`src/rtl/chrom_pkg.sv`:
```
// Shared definitions for the chromosome loader and the genetic evaluator.
package chrom_pkg;

  // Evaluator geometry; both sides derive the chromosome width from it.
  localparam int unsigned ROW       = 3;
  localparam int unsigned COL       = 3;
  localparam int unsigned OUT       = 1;
  localparam int unsigned BITS_ELEM = 5;
  localparam int unsigned BITS_MUX  = 2;

  // Matrix field + output-select field + mux field = 45 + 2 + 2 = 49 bits.
  localparam int unsigned DEF_CHROM_BITS = ROW * COL * BITS_ELEM + OUT * BITS_MUX + BITS_MUX;

  // Frame start byte.
  localparam logic [7:0] SYNC = 8'hA5;

  typedef enum logic [1:0] {
    HUNT    = 2'd0,
    PAYLOAD = 2'd1,
    CHECK   = 2'd2,
    COMMIT  = 2'd3
  } state_e;

endpackage

```
`src/rtl/frame_timeout.sv`:
```
// Idle-cycle counter used to abort a frame that stalls mid-transfer.
module frame_timeout #(
  parameter int unsigned TIMEOUT = 50000
) (
  input  logic clk,
  input  logic rst_n,
  input  logic clr_i,
  input  logic en_i,
  output logic expired_o
);

  localparam int unsigned CW = $clog2(TIMEOUT + 1);

  logic [CW-1:0] cnt_q, cnt_d;

  // Fires on the TIMEOUT-th consecutive idle cycle.
  assign expired_o = en_i && (cnt_q == CW'(TIMEOUT - 1));

  // Next count: clear wins, otherwise count idle cycles up to expiry.
  always_comb begin
    cnt_d = cnt_q;
    if (clr_i) begin
      cnt_d = '0;
    end else if (en_i && !expired_o) begin
      cnt_d = cnt_q + CW'(1);
    end
  end

  // Counter register.
  always_ff @(posedge clk or negedge rst_n) begin
    if (!rst_n) cnt_q <= '0;
    else        cnt_q <= cnt_d;
  end

endmodule

```
`src/rtl/chrom_loader.sv`:
```
// Reassembles a framed byte stream into a shadow chromosome, verifies the
// XOR checksum and commits the vector atomically to the evaluator.
module chrom_loader
  import chrom_pkg::*;
#(
  parameter int unsigned CHROM_BITS = chrom_pkg::DEF_CHROM_BITS,
  parameter int unsigned TIMEOUT    = 50000,
  parameter int unsigned CNT_W      = 8
) (
  input  logic                  clk,
  input  logic                  rst_n,
  input  logic [7:0]            in_data,
  input  logic                  in_valid,
  output logic                  in_ready,
  input  logic                  eval_busy,
  output logic [CHROM_BITS-1:0] chrom,
  output logic                  chrom_valid,
  output logic                  load_pulse,
  output logic                  chk_err,
  output logic [CNT_W-1:0]      frame_cnt
);

  localparam int unsigned NBYTES = (CHROM_BITS + 7) / 8;
  localparam int unsigned SH_W   = NBYTES * 8;
  localparam int unsigned IDX_W  = (NBYTES > 1) ? $clog2(NBYTES) : 1;

  state_e                state_q, state_d;
  logic [SH_W-1:0]       shadow_q, shadow_d;
  logic [IDX_W-1:0]      idx_q, idx_d;
  logic [7:0]            acc_q, acc_d;
  logic [CHROM_BITS-1:0] chrom_q, chrom_d;
  logic                  valid_q, valid_d;
  logic                  load_q, load_d;
  logic                  err_q, err_d;
  logic [CNT_W-1:0]      cnt_q, cnt_d;

  logic accept;
  logic in_frame;
  logic tmo_exp;

  assign in_ready = (state_q != COMMIT);
  assign accept   = in_valid && in_ready;
  assign in_frame = (state_q == PAYLOAD) || (state_q == CHECK);

  frame_timeout #(
    .TIMEOUT(TIMEOUT)
  ) u_timeout (
    .clk      (clk),
    .rst_n    (rst_n),
    .clr_i    (!in_frame || accept),
    .en_i     (in_frame && !accept),
    .expired_o(tmo_exp)
  );

  // Frame FSM: next state, shadow/checksum update and commit decision.
  always_comb begin
    state_d  = state_q;
    shadow_d = shadow_q;
    idx_d    = idx_q;
    acc_d    = acc_q;
    chrom_d  = chrom_q;
    valid_d  = valid_q;
    cnt_d    = cnt_q;
    load_d   = 1'b0;
    err_d    = 1'b0;
    case (state_q)
      HUNT: begin
        if (accept && in_data == SYNC) begin
          state_d = PAYLOAD;
          idx_d   = '0;
          acc_d   = '0;
        end
      end
      PAYLOAD: begin
        if (accept) begin
          for (int unsigned k = 0; k < NBYTES; k++) begin
            if (idx_q == IDX_W'(k)) shadow_d[8*k +: 8] = in_data;
          end
          acc_d = acc_q ^ in_data;
          if (idx_q == IDX_W'(NBYTES - 1)) state_d = CHECK;
          else                             idx_d   = idx_q + IDX_W'(1);
        end else if (tmo_exp) begin
          err_d   = 1'b1;
          state_d = HUNT;
        end
      end
      CHECK: begin
        if (accept) begin
          if (in_data == acc_q) begin
            state_d = COMMIT;
          end else begin
            err_d   = 1'b1;
            state_d = HUNT;
          end
        end else if (tmo_exp) begin
          err_d   = 1'b1;
          state_d = HUNT;
        end
      end
      COMMIT: begin
        if (!eval_busy) begin
          chrom_d = shadow_q[CHROM_BITS-1:0];
          valid_d = 1'b1;
          load_d  = 1'b1;
          cnt_d   = cnt_q + CNT_W'(1);
          state_d = HUNT;
        end
      end
      default: state_d = HUNT;
    endcase
  end

  // State, shadow and output registers.
  always_ff @(posedge clk or negedge rst_n) begin
    if (!rst_n) begin
      state_q  <= HUNT;
      shadow_q <= '0;
      idx_q    <= '0;
      acc_q    <= '0;
      chrom_q  <= '0;
      valid_q  <= 1'b0;
      load_q   <= 1'b0;
      err_q    <= 1'b0;
      cnt_q    <= '0;
    end else begin
      state_q  <= state_d;
      shadow_q <= shadow_d;
      idx_q    <= idx_d;
      acc_q    <= acc_d;
      chrom_q  <= chrom_d;
      valid_q  <= valid_d;
      load_q   <= load_d;
      err_q    <= err_d;
      cnt_q    <= cnt_d;
    end
  end

  assign chrom       = chrom_q;
  assign chrom_valid = valid_q;
  assign load_pulse  = load_q;
  assign chk_err     = err_q;
  assign frame_cnt   = cnt_q;

endmodule

```
`config.mk`:
```
export PLATFORM = asap7
export DESIGN_NAME = chrom_loader
export DESIGN_NICKNAME = d
export VERILOG_FILES = /design/src/rtl/chrom_pkg.sv /design/src/rtl/frame_timeout.sv /design/src/rtl/chrom_loader.sv
export SDC_FILE = /design/constraint.sdc
export NUM_CORES = 1
export LEC_CHECK = 0
export BUFFER_PORTS_ARGS = -buffer_cell BUFx4_ASAP7_75t_R
export CAP_MARGIN = 20
export CORE_MARGIN = 2
export CORE_UTILIZATION = 45
export CORNER = BC
export CTS_BUF_LIST = BUFx16f_ASAP7_75t_R
export DETAILED_ROUTE_END_ITERATION = 12
export GPL_ROUTABILITY_DRIVEN = 0
export PLACE_DENSITY = 0.76
export SLEW_MARGIN = 20
export SYNTH_ARGS = -nofsm -noshare
export SYNTH_HDL_FRONTEND = slang
export SYNTH_SLANG_ARGS = --single-unit
```
`constraint.sdc`:
```
# times in ps, capacitances in fF
create_clock -name clk -period 380 [get_ports clk]
set_input_delay 57 -clock clk [delete_from_list [all_inputs] [get_ports clk]]
set_output_delay 57 -clock clk [all_outputs]
set_load 5 [all_outputs]
```
# Yosys cells after proc, flatten, opt, wreduce, memory -nomap -nowiden
# Cells that the tools add are included.
# Widths: inputs -> output; s select.
# totals
ff_bits	138
elab_cells	88
out_inout_bits	61
# classes
bitwise_logic	2
n_mux	24
add_sub_neg	3
n_eq_ne	18
reduce_logical	25
# op_table
cell	n
$mux 16	2
$reduce_and 3->1	9
$add 16x1->16 const B	1
$eq 16x16->1 const B	1
$mux 8	2
$pmux 8 s2	1
$mux 2	7
$ne 2x2->1 const B	5
$eq 3x3->1 const B	3
$mux 3	3
$add 8x1->8 const B	1
$eq 8x8->1	1
$eq 8x8->1 const B	1
$pmux 2 s4	1
$xor 8x8->8	1
$eq 3x2->1 const B	2
$mux 1	6
$pmux 3 s2	1
$logic_and 1x1->1	5
$eq 2x2->1 const B	2
$reduce_and 4->1	1
$reduce_bool 2->1	2
$add 3x1->3 const B	1
$eq 3x1->1 const B	1
9 further kinds	12

# Logic depth before layout (Yosys ltp)
# Gate-level depths: netlist (run 1).
# logic_depth
depth_word	9
depth_mapped	9

# By module
# Synthesis (run 1) repeated with hierarchy kept, for this count alone.
# unflattened
cells_unflattened	622
hier_area_um2	95.339
# by_module_without_submodules
mod	seq_area_each_um2	cells_each	area_per_inst_um2	n_inst
chrom_loader	46.248	529	81.852	1
frame_timeout	6.065	93	13.486	1

# Least setup slack after synthesis (run 1)
# OpenSTA, ideal clock, no wires.
# synth_timing
path_type	input port to flip-flop
start	in in_valid
end	reg shadow_q[38]
required_ps	365.3
t_arrival_ps	205.1
path_buffers	4
path_slack_ps	160.3
setup_ps	14.7
cell_stages	9
path_cell_list	BUFx3 > INVx3 > OR3x1 > BUFx6f > OR4x1 > BUFx6f > BUFx12f > NAND2x1 > OA21x2
# synth_via
elab_chain_cells	2
# synth_lines
item	line_no	rtl
start: declaration	chrom_loader.sv:13	input logic in_valid,
$logic_and 1x1->1	chrom_loader.sv:42	assign accept = in_valid && in_ready;
$reduce_and 3->1 (no source line)	--	
end signal: assignment	chrom_loader.sv:127	shadow_q <= shadow_d;
end: declaration	chrom_loader.sv:28	logic [SH_W-1:0] shadow_q, shadow_d;
# No other way between the ends.
# A chain may end at the register's enable or synchronous reset.

# Final worst setup path (run 1)
# layout_timing
start	reg state_q[1]
end	reg shadow_q[34]
# layout_via
elab_chain_cells	3
word_cells_on_any_way	4
cone_classes	2 x eq/ne; 2 x reduce/logical
# layout_lines
item	line_no	rtl
start: declaration	chrom_loader.sv:27	state_e state_q, state_d;
start signal: assignment	chrom_loader.sv:126	state_q <= state_d;
$ne 2x2->1	chrom_loader.sv:41	assign in_ready = (state_q != COMMIT);
$logic_and 1x1->1	chrom_loader.sv:42	
$reduce_and 3->1 (no source line) (*)	--	
# Every way passes the cells marked *; elsewhere a longest branch is shown, timed or not.

==> implementation parameters, run 1 <==
Parameter                              Value

Clock network
  Clock latency at the later pin of the worst-skew pair    46 ps
  Setup Buffers After CTS    0
  Number of CTS-inserted buffers    17
  Post-cts sizing count    0
  Clock root cell    BUFx16f
  Buffer levels on the longest clock path    2
  Total of hold buffers inserted after clock tree synthesis    0
  CTS tree    done
  Total number of H-tree levels    4
  CTS clock-pin slew for the worst setup and hold paths    9 ps
  Clock sink count    138

Critical path
  Setup CP Type    reg -> reg
  Worst r2r src    state_q[1]
  Register-to-register setup slack    113 ps
  R2R depth    5
  Critical path peak fanout    16
  Endpoint of the worst setup timing path    shadow_q[34]
  Number of buffer and inverter instances along the worst setup path    1
  Worst path top cell family by delay    simple AND/OR/NAND/NOR gates
  Largest incremental delay on the critical path    71 ps
  Worst-path cell chain    INVx2 -> OR3x1 -> OR4x1 -> NAND2x1 -> OA21x2
  Launching instance or port of the critical path    state_q[1]
  Cell depth of the worst setup path    5
  Kind of capture point of the worst setup path    register
  Required @ worst endpoint    409 ps
  Arrival time at the worst endpoint    295 ps
  Crit path max-delay cell type    OR4x1
  Critical Path Source Type    register
  R2R Path End    shadow_q[34]

Min path
  Worst min-delay path class    in -> async

Logic synthesis
  Fraction of synthesized cell area taken by the top area cell type    55.4%
  Sequential element share of the synthesized area    55.4%
  Number of synthesized register bits    138
  Cell types occupying the most area after synthesis    DFFASRHQNx1 55%, NAND2x1 9.5%, OA21x2 9.0%
  Cell accounting for the most synthesized area    DFFASRHQNx1
  Number of warnings reported in the yosys synthesis log    1
  Post-synthesis cell type count    38
  Number of instances in the synthesized netlist    607
  Avg Cell Area, Syn    0.156 um^2
  Post-Synthesis Cell Area    94.5 um^2

Pwr
  Peak supply drop    7.43 mV
  Power Internal    1840 uW
  Total design power    2800 uW
  Part of the power in combinational logic    38.5%
  Register share of total power    37.4%
  Proportion of power drawn by the clock network    24.1%
  Standby leakage power    0.0560 uW
  Share of total power consumed by net switching    34.3%
  Net switching power figure    960 uW
  Power per cell area    24,500 nW/um^2

Drt
  M2 Routed Length    639 um
  Top sig layer    M5
  Ratio of routed vias to standard cells    6.33
  Residual antenna-violating net count after detailed routing    0
  M3 wire length    836 um
  Overall via count from detail_route    5,779
  Detailed-router iteration count before antenna repair    3
  Drt total wl    1670 um
  Detailed Route Iter0 Violations    212
  Drt wl/cell    1.83 um
  Number of remaining DRC errors    0
  M4 routed wirelength    139 um

Timing
  Setup Skew    4.63 ps
  Highest Clock Rate    3.75 GHz
  Relative slew slack    41.8%
  Max-slew violation count    0
  Hold violation count in the final report    0
  Post-route setup TNS    0 ps
  Final period utilization    70.2%
  Final number of setup-violating endpoints    0
  Worst Hold Slack    29.8 ps
  Shortest clock period the worst path allows after layout    267 ps
  RSZ-0062 raised after global routing    no
  Worst-margin pin slew    186 ps

Floorplan
  Core Region    206 um^2
  Area enclosed by the die boundary    342 um^2
  Ports placed on the boundary    73
  Core Rows    53
  Die extent in y    18.5 um
  Die extent in x    18.5 um
  Initial standard-cell utilization of the core    45.8%

Finish
  Combined area of the multi-input logic cells    34.6 um^2
  Non-Filler Instances    913
  # fillers    1,059
  Post-route core utilization    55.2%
  FF/Latch Area    52.3 um^2
  Post-synthesis to final-layout area growth    20.5%
  Total inserted antenna cells    0
  Fraction of layout instances using a drive strength above 1    29.5%
  Number of nets in the finished design    808

Global route
  Final global-route overflow total    0
  Number of global-route vias before repair    5,232
  Maximum number of pins on one net before global-route repair    79
  Global-route wire length before repair    2710 um
  GRT Overall Usage    6.12%

Placed design
  # port buffers    72
  Post-detail-place hpwl    1180 um
  Dpl cells    883

Run status
  Run status    completed

Flow run
  Max-Cap Viols    0
## final cells by class
type / instances / share of cell area (%)
clock buffers: 17 / 4.79
clock inverters: 13 / 0.857
inverters: 84 / 3.29
multi-input cells: 341 / 30.3
flip-flops and latches: 138 / 45.9
well taps: 106 / 2.71
tie cells: 138 / 5.30
repair buffers: 76 / 6.81
## cell usage after synthesis, drive strengths merged
library cell	instances
OA22	8
AO32	1
NOR2	20
OR2	9
OA31	1
OA21	83
AO21	24
AOI21	1
XOR2	7
OA211	2
AND3	17
INV	84
OR4	11
OR3	14
OAI21	4
AND2	5
AND5	3
BUF	43
XNOR2	9
OR5	1
TIEHI	1
AO31	2
DFFASRHQN	138
OAI22	9
NAND2	103
AND4	5
AOI211	1
AOI22	1
## worst min path at each step
| stage | from | to | slack, ps | depth (start not counted) |
|---|---|---|---|---|
| after floorplan | chrom_valid | chrom_valid | 36 | 1 |
| after global placement | chrom_valid | chrom_valid | 38 | 1 |
| after detailed placement | chrom_valid | chrom_valid | 38 | 1 |
| after CTS | in_valid | chk_err | 35 | 3 |
| after global routing | rst_n | chrom[0] | 35 | 1 |
| final | rst_n | chrom[0] | 30 | 1 |
## power groups by stage
| stage | Clock [uW] | Combinational, uW | Sequential, uW |
|---|---|---|---|
| floorplan | 0 | 865 | 1020 |
| global placement | 0 | 1070 | 1050 |
| detailed placement | 0 | 1080 | 1060 |
| CTS | 683 | 1090 | 1050 |
| global route | 701 | 1130 | 1060 |
| finish | 675 | 1080 | 1050 |
## stage by stage
stage               setup WS [ps]  instance area [um^2]
global route                  105                   114
floorplan                     160                   101
finish                        113                   114
detailed placement            116                   107
CTS                           114                   114
global placement              119                   107
## registers in the layout (all words and copies together) (netlist names), 2 cells and up
name and flops:
acc_q 8, chrom 49, frame_cnt 8, idx_q 3, shadow_q 49, state_q 2
u_timeout.cnt_q 16
## worst register-to-register path: stages, from the launching register on
cell and delay [ps]:
DFFASRHQNx1 64, INVx2 17, OR3x1 54, OR4x1 73, NAND2x1 24, OA21x2 18
## cells by family (layout without fill, tap and decap cells)
family	Yosys count	in the layout	synth area share (%)
simple gates	188	188	18.0
flops	138	138	55.4
compound gates	137	137	15.9
buf+inv	127	190	8.04
xor+xnor	16	16	2.75
other cells	1	138	0.0463
## per-layer routing
metal	track usage, %	up-vias
M7	0	-
M6	0	0
M5	2.04	0
M4	1.72	63
M3	12.2	304
M2	14.0	3235
M1	-	2177
## cells in the final DEF, fill, tap and decap left out, types with 13 or more instances in the layout
| cell | Yosys | final |
|---|---|---|
| BUFx16f | 0 | 17 |
| INVx1 | 81 | 80 |
| NOR2x1 | 20 | 20 |
| DFFASRHQNx1 | 138 | 138 |
| OA21x2 | 83 | 83 |
| AND3x1 | 17 | 17 |
| TIEHIx1 | 1 | 138 |
| NAND2x1 | 103 | 103 |
| OR3x1 | 13 | 13 |
| AO21x1 | 24 | 24 |
| BUFx4 | 0 | 72 |
Note: power is estimated with default switching activity, not from simulation.
==> run 2, diff against run 1 <==
--- a/config.mk
+++ b/config.mk
@@ -13,7 +13,7 @@
 export CTS_BUF_LIST = BUFx16f_ASAP7_75t_R
 export DETAILED_ROUTE_END_ITERATION = 12
 export GPL_ROUTABILITY_DRIVEN = 0
-export PLACE_DENSITY = 0.76
+export PLACE_DENSITY = 0.79
 export SLEW_MARGIN = 20
 export SYNTH_ARGS = -nofsm -noshare
 export SYNTH_HDL_FRONTEND = slang
==> constraint.sdc (replaced) <==
# times in ps, capacitances in fF
create_clock -name clk -period 240 [get_ports clk]
set_input_delay 36 -clock clk [delete_from_list [all_inputs] [get_ports clk]]
set_output_delay 36 -clock clk [all_outputs]
set_load 5 [all_outputs]
==> run 2 against run 1 <==
Net effect:
- via count increased by 0.47%
- sequential power up 55%
- cell area is 1.5% higher
- highest routed layer unchanged
==> implementation parameters, run 2 (same netlist as run 1, synthesis figures left out) <==
Parameter                              Value

Run status
  Run status    completed

Drt
  Number of remaining DRC errors    0
  M4 routed wirelength    146 um
  Detailed-router iteration count before antenna repair    4
  Detailed Route Iter0 Violations    149
  Ratio of routed vias to standard cells    6.22
  Overall via count from detail_route    5,806
  M2 Routed Length    657 um
  M3 wire length    824 um
  Residual antenna-violating net count after detailed routing    0
  Drt wl/cell    1.79 um
  Drt total wl    1670 um

Global route
  Number of global-route vias before repair    5,197
  GRT Overall Usage    6.07%
  Final global-route overflow total    0
  Maximum number of pins on one net before global-route repair    59
  Global-route wire length before repair    2690 um

Clock network
  Setup Buffers After CTS    0
  CTS clock-pin slew for the worst setup and hold paths    9 ps
  Number of CTS-inserted buffers    17
  Total number of H-tree levels    4
  Clock sink count    138
  Clock root cell    BUFx16f
  CTS tree    done
  Buffer levels on the longest clock path    2
  Clock latency at the later pin of the worst-skew pair    49 ps

Finish
  Number of nets in the finished design    827
  Fraction of layout instances using a drive strength above 1    31.0%
  Commonest non-fill, non-tap cells in the layout    138 x DFFASRHQNx1, 138 x TIEHIx1, 103 x NAND2x1
  # fillers    1,006
  Post-synthesis to final-layout area growth    22.3%
  Total inserted antenna cells    0
  Post-Layout Inst Area    116 um^2

Pwr
  Register share of total power    36.7%
  Share of total power consumed by net switching    34.0%
  Power Internal    2940 uW
  Proportion of power drawn by the clock network    23.6%
  Net switching power figure    1510 uW
  Peak supply drop    14.2 mV
  Power per cell area    38,500 nW/um^2
  Total design power    4450 uW
  Standby leakage power    0.0580 uW
  Part of the power in combinational logic    39.7%

Floorplan
  Area enclosed by the die boundary    342 um^2
  Core Region    206 um^2
  Die extent in x    18.5 um
  Die extent in y    18.5 um
  Ports placed on the boundary    73
  Initial standard-cell utilization of the core    45.8%
  Core Rows    53

Critical path
  Critical Path Source Type    register
  Setup CP Type    reg -> reg
  Worst r2r src    state_q[1]
  Critical path peak fanout    58
  Launching instance or port of the critical path    state_q[1]
  R2R depth    6
  Required @ worst endpoint    269 ps
  Arrival time at the worst endpoint    251 ps
  Kind of capture point of the worst setup path    register

Timing
  Post-route setup TNS    0 ps
  Final number of setup-violating endpoints    0
  Shortest clock period the worst path allows after layout    222 ps
  Final period utilization    92.3%
  Worst-margin pin slew    102 ps
  Highest Clock Rate    4.51 GHz
  Relative slew slack    68.3%
  Max-slew violation count    0
  Hold violation count in the final report    0
  RSZ-0062 raised after global routing    no
  Setup Skew    8.06 ps
  Worst Hold Slack    9.61 ps

Placed design
  Placed instance area    109 um^2
  # port buffers    72
  Post-detail-place hpwl    1190 um

Min path
  Worst min-delay path class    in -> async

Flow run
  Max-Cap Viols    0
run 2: cell types whose count changed in the layout (fill, tap and decap cells not counted), sizes merged:
cell  change
INV       +2
BUF      +19
run 2: worst max-delay path: stages (launching register included):
cell	delay, ps
DFFASRHQNx1	44
BUFx3	23
OR3x1	28
BUFx3	20
INVx2	9
BUFx6f	24
OA21x2	29
run 2: stage by stage:
stage	worst slack [ps]	utilization (%)	std cells
after floorplan	25.5	-	744
after global placement	30.9	52.9	901
after detailed placement	29.1	52.9	901
after CTS	25.8	56.0	934
after global routing	16.3	56.0	934
final	18.4	56.0	934
run 2: cell type report:
| type | count | area [um^2] | share of cell area, % |
|---|---|---|---|
| Clock inverter | 15 | 0.904 | 0.782 |
| Tie cell | 138 | 6.04 | 5.22 |
| Tap cell | 106 | 3.09 | 2.67 |
| Timing Repair Buffer | 95 | 9.52 | 8.23 |
| Clock buffer | 17 | 5.45 | 4.72 |
| Inverter | 84 | 3.75 | 3.24 |
| Multi-Input combinational cell | 341 | 34.6 | 29.9 |
| Sequential cell | 138 | 52.3 | 45.2 |
run 2: path summary, 6_finish.rpt:
path	end	slack [ps]
setup / recovery	chrom[44]	18
hold / removal	chrom[0]	10
setup reg to reg	chrom[44]	18
hold reg to reg	chrom_valid	41
max in group asynchronous	chrom[15]	156
min in group clk	chk_err	15
run 2: routing by layer:
metal  part of all wire [%]  global-route usage (%)
M2                       39                    14.2
M3                       49                    12.0
M4                      8.7                    1.86
M5                      2.5                    1.71
M6                        0                       0
M7                        0                       0
run 2: power groups by stage:
stage / Combinational [uW] / Clock (uW) / Sequential (uW)
2_1_floorplan: 1370 / 0 / 1620
3_3_place_gp: 1770 / 0 / 1640
3_5_place_dp: 1780 / 0 / 1650
4_1_cts: 1790 / 1060 / 1630
5_1_grt: 1850 / 1090 / 1650
6_report: 1770 / 1050 / 1630
run 2: what timing repair did:
action,CTS,global route
hold buffers,1,0
gates resized for setup,0,0
endpoints found under the hold margin,4,0
setup endpoints to repair,0,0
